===== config.mk =====
export PLATFORM = asap7
export DESIGN_NAME = luma_gain_clipper
export DESIGN_NICKNAME = d
export VERILOG_FILES = /design/src/rtl/luma_gain_clipper.sv
export SDC_FILE = /design/constraint.sdc
export NUM_CORES = 1
export LEC_CHECK = 0
export BUFFER_PORTS_ARGS = -buffer_cell BUFx4_ASAP7_75t_R
export CORE_ASPECT_RATIO = 1.4
export CORE_MARGIN = 1
export CORE_UTILIZATION = 41
export CORNER = TC
export DETAILED_ROUTE_END_ITERATION = 10
export PLACE_DENSITY = 0.62
export REMOVE_ABC_BUFFERS = 1
export SLEW_MARGIN = 20
export SYNTH_ARGS = -nofsm -noshare
export SYNTH_HDL_FRONTEND = slang
export SYNTH_SLANG_ARGS = --single-unit

===== constraint.sdc =====
# times in ps, capacitances in fF
create_clock -name CLK -period 640 [get_ports CLK]
set_input_delay 0 -clock CLK [delete_from_list [all_inputs] [get_ports CLK]]
set_output_delay 0 -clock CLK [all_outputs]
set_load 1 [all_outputs]

===== src/rtl/luma_gain_clipper.sv =====
// luma_gain_clipper: luma * gain, clipped to [CLIP_MIN, CLIP_MAX], with flags for clip events.
// Latency 2 cycles (input register + output register), throughput 1 per cycle, no handshake.
// Optional macro CLIPPER_CLIP_CNT_EN builds a saturating clip-event counter on CLIP_CNT.
module luma_gain_clipper #(
  parameter logic [11:0] CLIP_MAX = 12'd255,
  parameter logic [11:0] CLIP_MIN = 12'd0,
  parameter int          CNT_W    = 16
) (
  input  logic             CLK,
  input  logic             RST_N,
  input  logic [7:0]       LUMA,
  input  logic [3:0]       GAIN,
  output logic [11:0]      PRODUCT,
  output logic             CLIP_HI,
  output logic             CLIP_LO,
  output logic [CNT_W-1:0] CLIP_CNT
);

  logic [7:0]  LUMA_Q;
  logic [3:0]  GAIN_Q;
  logic [11:0] PROD_RAW;
  logic [11:0] prod_nxt;
  logic        hi_nxt;
  logic        lo_nxt;

  // Stage 1: capture the raw operands every cycle.
  always_ff @(posedge CLK or negedge RST_N) begin
    if (!RST_N) begin
      LUMA_Q <= '0;
      GAIN_Q <= '0;
    end else begin
      LUMA_Q <= LUMA;
      GAIN_Q <= GAIN;
    end
  end

  // Both operands widened to 12 bits so the full product (max 0xEF1) survives.
  assign PROD_RAW = {4'b0000, LUMA_Q} * {8'b0000_0000, GAIN_Q};

  // Clip decision; values equal to either bound are in range and unflagged.
  always_comb begin
    prod_nxt = PROD_RAW;
    hi_nxt   = 1'b0;
    lo_nxt   = 1'b0;
    if (PROD_RAW > CLIP_MAX) begin
      prod_nxt = CLIP_MAX;
      hi_nxt   = 1'b1;
    end else if (PROD_RAW < CLIP_MIN) begin
      prod_nxt = CLIP_MIN;
      lo_nxt   = 1'b1;
    end
  end

  // Stage 2: register the clipped result and its flags.
  always_ff @(posedge CLK or negedge RST_N) begin
    if (!RST_N) begin
      PRODUCT <= '0;
      CLIP_HI <= 1'b0;
      CLIP_LO <= 1'b0;
    end else begin
      PRODUCT <= prod_nxt;
      CLIP_HI <= hi_nxt;
      CLIP_LO <= lo_nxt;
    end
  end

`ifdef CLIPPER_CLIP_CNT_EN
  // Count every edge on which stage 2 loads a clipped result; stick at all-ones.
  always_ff @(posedge CLK or negedge RST_N) begin
    if (!RST_N) begin
      CLIP_CNT <= '0;
    end else if ((hi_nxt || lo_nxt) && (CLIP_CNT != {CNT_W{1'b1}})) begin
      CLIP_CNT <= CLIP_CNT + 1'b1;
    end
  end
`else
  assign CLIP_CNT = '0;
`endif

endmodule


==> results list, run 1 <==
- The worst setup path is of the register to register kind.
- Worst supply voltage drop on vdd: 1.03 mV
- Counting the fill cells in the layout gives 373.
* Library cell with the largest summed area after synthesis: DFFASRHQNx1_ASAP7_75t_R
* Overall die width: 9.15 um
- The count of buffers added on input and output ports is 22.
- The initial utilization of the core area, before any placement, comes to 42.6%.
- Share of cells above drive strength 1: 38.5%
* CP max stage cell: FAx1_ASAP7_75t_R
* Mean cell area of the mapped netlist: 0.124 um2
- Area share of xor/xnor cells in the synthesized design: 8.76%
- Total buffers and inverters traversed by the critical path: 0
* Synth async-reset ratio: 100%
* Die area: 110 um2
* Number of global-route vias before repair: 2083
* Clock power share: 15.6%
- Summing the sequential cell areas from Yosys gives 27.2% of the chip area.
* Largest net degree at the start of global routing: 22
- The detailed router finished its first iteration with 47 violations.
- Relative slew slack: 54.1%
- Post-synth design cell area: 29.3 um2
* Launch instance of the worst register-to-register path: LUMA_Q[1]
- In the synthesized netlist the dominant register cell turns out to be DFFASRHQNx1_ASAP7_75t_R.
- R2r worst-path depth: 11
- On the final layout, the worst hold slack is 3.33 ps.
- Time the worst path needs with I/O delays and setup: 587 ps
- The worst hold path terminates at GAIN_Q[1].
* GR Overflow Total: 0
- Total GRT Usage: 5.62%
* Chip height: 12.0 um
* Placement row count: 36
* Leading post-synthesis cells by instance count: NOR2x1_ASAP7_75t_R, INVx1_ASAP7_75t_R, BUFx2_ASAP7_75t_R, DFFASRHQNx1_ASAP7_75t_R, OR3x1_ASAP7_75t_R
- The synthesized design devotes to its leading area cell type 27.2% of total area.
- The synthesized netlist devotes 15.3% of its cell area to compound gates.
- Launch point of the worst path: LUMA_Q[1]
- After legalization and detailed placement, the total HPWL measured 384 um.
- In this run the worst path has a maximum fanout of 9.
- Wire length per cell: 1.24 um
- The tool flagged a number of max-cap violations equal to 0.
- Synthesis inferred 21 register bits.
- Largest family of logic cells by synthesized area: simple AND/OR/NAND/NOR gates
- Required time of the worst setup path: 686 ps
- Kind of cell adding the most delay to the critical path: adder cells
* Endpoint of the most critical register-to-register path: PRODUCT[7]
- Clock transition time at the flip-flop clock pins of the worst setup and hold paths: 38 ps
* Worst path arrival time: 632 ps
* Highest cell delay on the worst timing path: 116 ps
- Internal power comes to 0.0000964 W.
- Setup repair after global routing missed its margin: no
* Switching part of the total: 36.6%
* Sequence of cells on the critical path: NOR2x1 -> XNOR2x2 -> XNOR2x2 -> FAx1 -> FAx1 -> MAJx2 -> AOI221x1 -> OR3x1 -> AO221x1 -> AO211x2 -> OR3x1
* Antenna Diode Count: 0
* Number of detailed-routing iterations run before antenna repair: 2
- For this block, the routed nets add up to 478 um of wire.
* Simple-gate share of the synthesized area: 25.1%
* Most repeated cell in the gate-level netlist after synthesis: NOR2x1_ASAP7_75t_R
- The number of different library cells used by synthesis comes to 32.
* Area of the placeable core: 68.8 um2
- Count of antenna-violating nets left after detailed routing: 0
- Clock insertion delay at the later pin of the skew report: 48 ps
- Net Switching: 0.0000557 W
* Register-to-register path setup slack: 53 ps
* Clock skew: 3.99 ps
* Type of the worst min-delay path: input pin to register
- CTS Buf Count: 3
- Ratio of final minimum period to clock period: 91.7%
- For this run, the number of Yosys warnings is 1.
- Compared with the post-synthesis result, the final layout area differs by 24.3%.
- Power Density: 4180 nW/um2
* Power share of the sequential group: 29.8%
* Final nets: 337
* Sum of negative setup slack: 0 ps
- Maximum buffer depth of the clock tree: 2
- Max Slew Vio Count: 0
- The first global-routing pass estimated 849 um of wire.
* TritonCTS clock tree: done
- RePlAce Congestion: 0.502
- Crit start category: register
- The run finished with clean final reports.
* Crit. End Element: register
- In this run, the combinational gates consume 54.6% of the power.
- Cell count after synthesis: 236
- Yosys attributes the largest share of cell area to DFFASRHQNx1_ASAP7_75t_R, NOR2x1_ASAP7_75t_R, BUFx2_ASAP7_75t_R, FAx1_ASAP7_75t_R, XNOR2x2_ASAP7_75t_R.
- The worst hold path passes through 4 cells.
* I/O pin count: 44
- Hold violation count in the final report: 0
* Timing-limited maximum frequency: 1700 MHz
- Final setup viols: 0
- In the routed design, unresolved DRC markers number 0.
- The tree is rooted in a BUFx2_ASAP7_75t_R.
* Fraction of the mapped netlist area in adder cells: 10.1%
* Via density per instance: 5.33
* H-tree depth: 1
* Transition at the pin with the smallest max-transition slack: 147 ps
- Clock net sink count: 21
* Total leakage power: 24.8 nW
* HP Start: GAIN[1]
- Summing over every cut layer, the via total after detailed routing is 2048.
[per-stage QoR]
stage                     cells  instance area (um2)  setup WS, ps  total power (W)  util [%]
after floorplan             244                 28.5          51.1         0.000110         -
final                       384                 36.4          53.2         0.000152      53.0
after global placement      341                 33.2          66.4         0.000126      48.2
after global routing        384                 36.4          28.4         0.000159      53.0
after CTS                   384                 36.4          51.5         0.000153      53.0
after detailed placement    341                 33.2          56.1         0.000126      48.2
[cell families (layout without fill, tap and decap cells)]
logic type / count (synthesis) / count (layout)
AO/OA/AOI/OAI: 36 / 36
XOR/XNOR: 16 / 16
adder cells (fa/ha/maj): 17 / 17
buffers and inverters: 62 / 98
flip-flops: 21 / 21
other: 2 / 42
AND/OR/NAND/NOR: 82 / 82
[worst register-to-register path, delay by kind of cell (launching register included)]
kind / cells / stage delay (ps)
DFF: 1 / 94
adders and majority gates: 3 / 216
xor gates and xnor gates: 2 / 72
and+or+nand+nor: 3 / 103
AOI/OAI and AO/OA: 3 / 100
[final cells by class]
| class | instances | area (um2) | area share [%] |
|---|---|---|---|
| clock buffers | 4 | 0.423 | 1.16 |
| multi-input cells | 151 | 17.4 | 47.7 |
| inverters | 30 | 1.31 | 3.60 |
| repair buffers | 64 | 5.41 | 14.9 |
| tie cells | 42 | 1.84 | 5.04 |
| flip-flops and latches | 21 | 7.96 | 21.9 |
| well taps | 72 | 2.10 | 5.76 |
[cells in the final DEF, fill, tap and decap left out, drive strengths merged, types with 5 or more instances in the layout]
cell type   n
BUF        68
NOR2       32
INV        30
DFFASRHQN  21
TIEHI      21
TIELO      21
OR3        16
OR2        12
FA         10
XNOR2       9
XOR2        7
MAJ         7
AO21        7
NAND2       6
OA211       6
OAI21       5
[metal layers]
layer / track usage, % / part of all wire [%] / vias up / wire [um]
M7: 0 / 0 / - / 0
M6: 0 / 0 / 0 / 0
M5: 1.09 / 2.1 / 0 / 10
M4: 2.18 / 8.2 / 13 / 39
M3: 13.4 / 57 / 79 / 271
M2: 10.3 / 33 / 1122 / 156
M1: - / - / 834 / -
[registers in the layout, indices dropped and copies added (netlist names)]
signal   count
CLIP_HI      1
PRODUCT      8
LUMA_Q       8
GAIN_Q       4
[timing repair]
item / CTS / global route
setup buffers: 0 / 0
gates resized for setup: 0 / 0
setup endpoints to repair: 0 / 0
hold buffers: 39 / 0
hold endpoints to repair: 33 / 0
[power by group through the flow]
stage               Sequential, W  Combinational [W]  Clock [W]
floorplan               0.0000471          0.0000626          0
global placement        0.0000465          0.0000790          0
detailed placement      0.0000466          0.0000796          0
CTS                     0.0000454          0.0000834  0.0000239
global route            0.0000457          0.0000878  0.0000251
finish                  0.0000453          0.0000830  0.0000238
[worst max-delay path by stage]
stage,depth (start not counted),endpoint
after CTS,11,PRODUCT[7]
final,11,PRODUCT[7]
after floorplan,11,PRODUCT[3]
after detailed placement,11,PRODUCT[3]
after global placement,11,CLIP_HI
after global routing,11,CLIP_HI
Power figures use the tool's default switching activity.
==> run 2, diff against run 1 <==
--- a/config.mk
+++ b/config.mk
@@ -7,11 +7,11 @@
 export LEC_CHECK = 0
 export BUFFER_PORTS_ARGS = -buffer_cell BUFx4_ASAP7_75t_R
 export CORE_ASPECT_RATIO = 1.4
-export CORE_MARGIN = 1
 export CORE_UTILIZATION = 41
 export CORNER = TC
 export DETAILED_ROUTE_END_ITERATION = 10
-export PLACE_DENSITY = 0.62
+export MAX_ROUTING_LAYER = M5
+export PLACE_DENSITY = 0.73
 export REMOVE_ABC_BUFFERS = 1
 export SLEW_MARGIN = 20
 export SYNTH_ARGS = -nofsm -noshare
==> run 2 against run 1 <==
Net effect: clock-buffer cell count unchanged; die area unchanged; hold slack improved by 2.5 ps; clock power shrank 25%; critical path depth unchanged; register-to-register slack gained 7 ps; global-route usage increased by 1.5 points; final cell count rose by 0.26%; sequential share of layout area up 0.061 points; via count down 1.4%; clock skew rose by 0.45 ps.
==> results list, run 2 (synthesis results as in run 1) <==
* Outcome: finished, final reports clean
* Hold violation count in the final report: 0
* Clock insertion delay at the later pin of the skew report: 47 ps
* Endpoint of the most critical register-to-register path: PRODUCT[6]
* Detailed-route via count: 2020
* R2r worst-path depth: 11
* Max FO, Critical Path: 9
* Number of DRC markers in iteration 0: 50
- Clock power share: 12.2%
- Effective utilization at floorplan: 42.6%
- Via density per instance: 5.25
- Detailed routing placed a total of 272 um of wire on M3.
- The internal portion of the total power is 0.0000914 W.
- Dividing the detail-routed wire length by the instance count gives 1.22 um.
* Relative slew slack: 55.3%
* Clock net sink count: 21
* Post-CTS setup repair buffer count: 0
* MaxCap Viol Count: 0
- For this run, global-route usage on M3 was measured as 13.3%.
- Clock skew: 4.44 ps
- Wire length of the first global-routing pass: 827 um
* Clock transition time at the flip-flop clock pins of the worst setup and hold paths: 36 ps
- The startpoint identified for the worst hold timing path is LUMA[4].
* CTS Buf Count: 3
* Transition at the pin with the smallest max-transition slack: 143 ps
- TritonCTS built the clock tree.
- Timing would allow up to 1730 MHz.
- IR analysis of the VDD net gives a maximum drop of 1.07 mV.
- The pre-antenna-repair detailed-routing pass consisted of 4 iterations.
* Die area: 110 um2
* Launch instance of the worst register-to-register path: LUMA_Q[1]
- Portion of total power attributed to combinational logic: 57.1%
- The analysis attributes to cell leakage a power of 24.6 nW.
- Leading cell types in the layout, fill and taps excluded: BUFx2_ASAP7_75t_R, NOR2x1_ASAP7_75t_R, INVx1_ASAP7_75t_R, BUFx4_ASAP7_75t_R
- Data arrives at the worst endpoint at 624 ps.
* Power Density: 4030 nW/um2
- The routed design uses 27 um of M4 wire.
- The worst setup path is of the register to register kind.
- Setup violations remaining at the end of the flow were counted as 0.
- 44 I/O pins were placed.
- In this run, post-CTS hold repair placed 39 buffers.
- Dividing the final minimum period by the clock period gives 90.6%.
- Post-route cell area: 36.3 um2
- Overall die width: 9.15 um
- The largest registers in the layout are LUMA_Q (8), PRODUCT (8), GAIN_Q (4).
- Time the worst path needs with I/O delays and setup: 580 ps
- Worst hold slack across all endpoints: 5.87 ps
- Count of buffers from port buffering: 22
* Placement row count: 36
- Count of antenna-violating nets left after detailed routing: 0
* Total GRT Usage: 7.11%
* Crit start category: register
- RePlAce Congestion: 0.512
* Antenna Diode Count: 0
- Registers are responsible for 30.8% of the overall power.
- In this run the register-to-register setup slack is 60 ps.
* M2 wire length: 161 um
- Chip height: 12.0 um
* Switching part of the total: 37.5%
- In this run the number of H-tree levels came out at 1.
* Sum of negative setup slack: 0 ps
- In the global route stage, M2 resource usage came out at 10.1%.
* Share of cells above drive strength 1: 38.7%
- Number of global-route vias before repair: 2061
* Post-detailed-route DRC marker count: 0
* Max Slew Vio Count: 0
- GR Overflow Total: 0
- In this run the power spent charging and discharging nets is 0.0000548 W.
- Counting along the longest clock path gives a buffer depth of 2.
- For the worst setup path, the data required time is 685 ps.
- M4 global-route usage: 1.53%
- Entering global routing, the biggest net connects 22 pins.
* CTS root buffer: BUFx2_ASAP7_75t_R
- STA classifies the critical path endpoint as a register.
- Setup repair after global routing missed its margin: no
- The layer flagged by global routing as most heavily used is M3.
* Number of cells upsized or downsized after cts: 0
- The min-delay analysis places its worst path in the category input pin to register.
- The worst hold path terminates at LUMA_Q[4].
- Hold Path Stages: 4
* Area of the placeable core: 68.8 um2
- Final nets: 338
- Relative to the synthesized area, the layout overhead comes to 23.9%.
- Most frequent standard cell in the layout excluding fill and tap cells: BUFx2_ASAP7_75t_R
- Detailed placement ended at an HPWL of 380 um.
* Post-detailed-routing wire length: 471 um
- Post-detailed-placement cell area: 33.2 um2
## run 2: area by class of cell
cell class | instances | area, um2
multi-input cells | 151 | 17.4
inverters | 30 | 1.31
well taps | 72 | 2.10
clock buffers | 4 | 0.292
fillers | 360 | 32.4
tie cells | 42 | 1.84
flip-flops and latches | 21 | 7.96
repair buffers | 65 | 5.44
## run 2: metrics by stage
stage | instances | power [W] | worst slack (ps) | util (%)
finish | 385 | 0.000146 | 60.4 | 52.8
global route | 385 | 0.000152 | 33.5 | 52.8
CTS | 385 | 0.000147 | 56.6 | 52.8
detailed placement | 342 | 0.000126 | 62.2 | 48.3
global placement | 342 | 0.000125 | 70.6 | 48.3
floorplan | 244 | 0.000110 | 51.1 | -
## run 2: worst max-delay path: stages, from the launching register on
cell	delay, ps
DFFASRHQNx1_ASAP7_75t_R	93
NOR2x1_ASAP7_75t_R	33
XNOR2x2_ASAP7_75t_R	35
XNOR2x2_ASAP7_75t_R	37
FAx1_ASAP7_75t_R	114
FAx1_ASAP7_75t_R	58
MAJx2_ASAP7_75t_R	38
AOI221x1_ASAP7_75t_R	33
OR3x1_ASAP7_75t_R	38
AO221x1_ASAP7_75t_R	32
AO211x2_ASAP7_75t_R	34
OR3x1_ASAP7_75t_R	31
## run 2: power groups by stage
| stage | Sequential, W | Combinational (W) | Clock (W) |
|---|---|---|---|
| after floorplan | 0.0000471 | 0.0000626 | 0 |
| after global placement | 0.0000462 | 0.0000789 | 0 |
| after detailed placement | 0.0000463 | 0.0000798 | 0 |
| after CTS | 0.0000450 | 0.0000837 | 0.0000181 |
| after global routing | 0.0000454 | 0.0000879 | 0.0000189 |
| final | 0.0000450 | 0.0000835 | 0.0000178 |
## run 2: worst max-delay path by stage
| stage | cells after the start | slack, ps | end | start |
|---|---|---|---|---|
| floorplan | 11 | 51 | PRODUCT[3] | GAIN_Q[2] |
| global placement | 11 | 71 | PRODUCT[3] | LUMA_Q[1] |
| detailed placement | 11 | 62 | PRODUCT[3] | LUMA_Q[1] |
| CTS | 11 | 57 | PRODUCT[6] | LUMA_Q[1] |
| global route | 11 | 34 | PRODUCT[6] | LUMA_Q[1] |
| finish | 11 | 60 | PRODUCT[6] | LUMA_Q[1] |
## run 2: layer usage
metal | share of wire [%] | vias up
M1 | - | 836
M2 | 34 | 1097
M3 | 58 | 72
M4 | 5.7 | 15
M5 | 1.9 | 0
M6 | 0 | 0
M7 | 0 | -
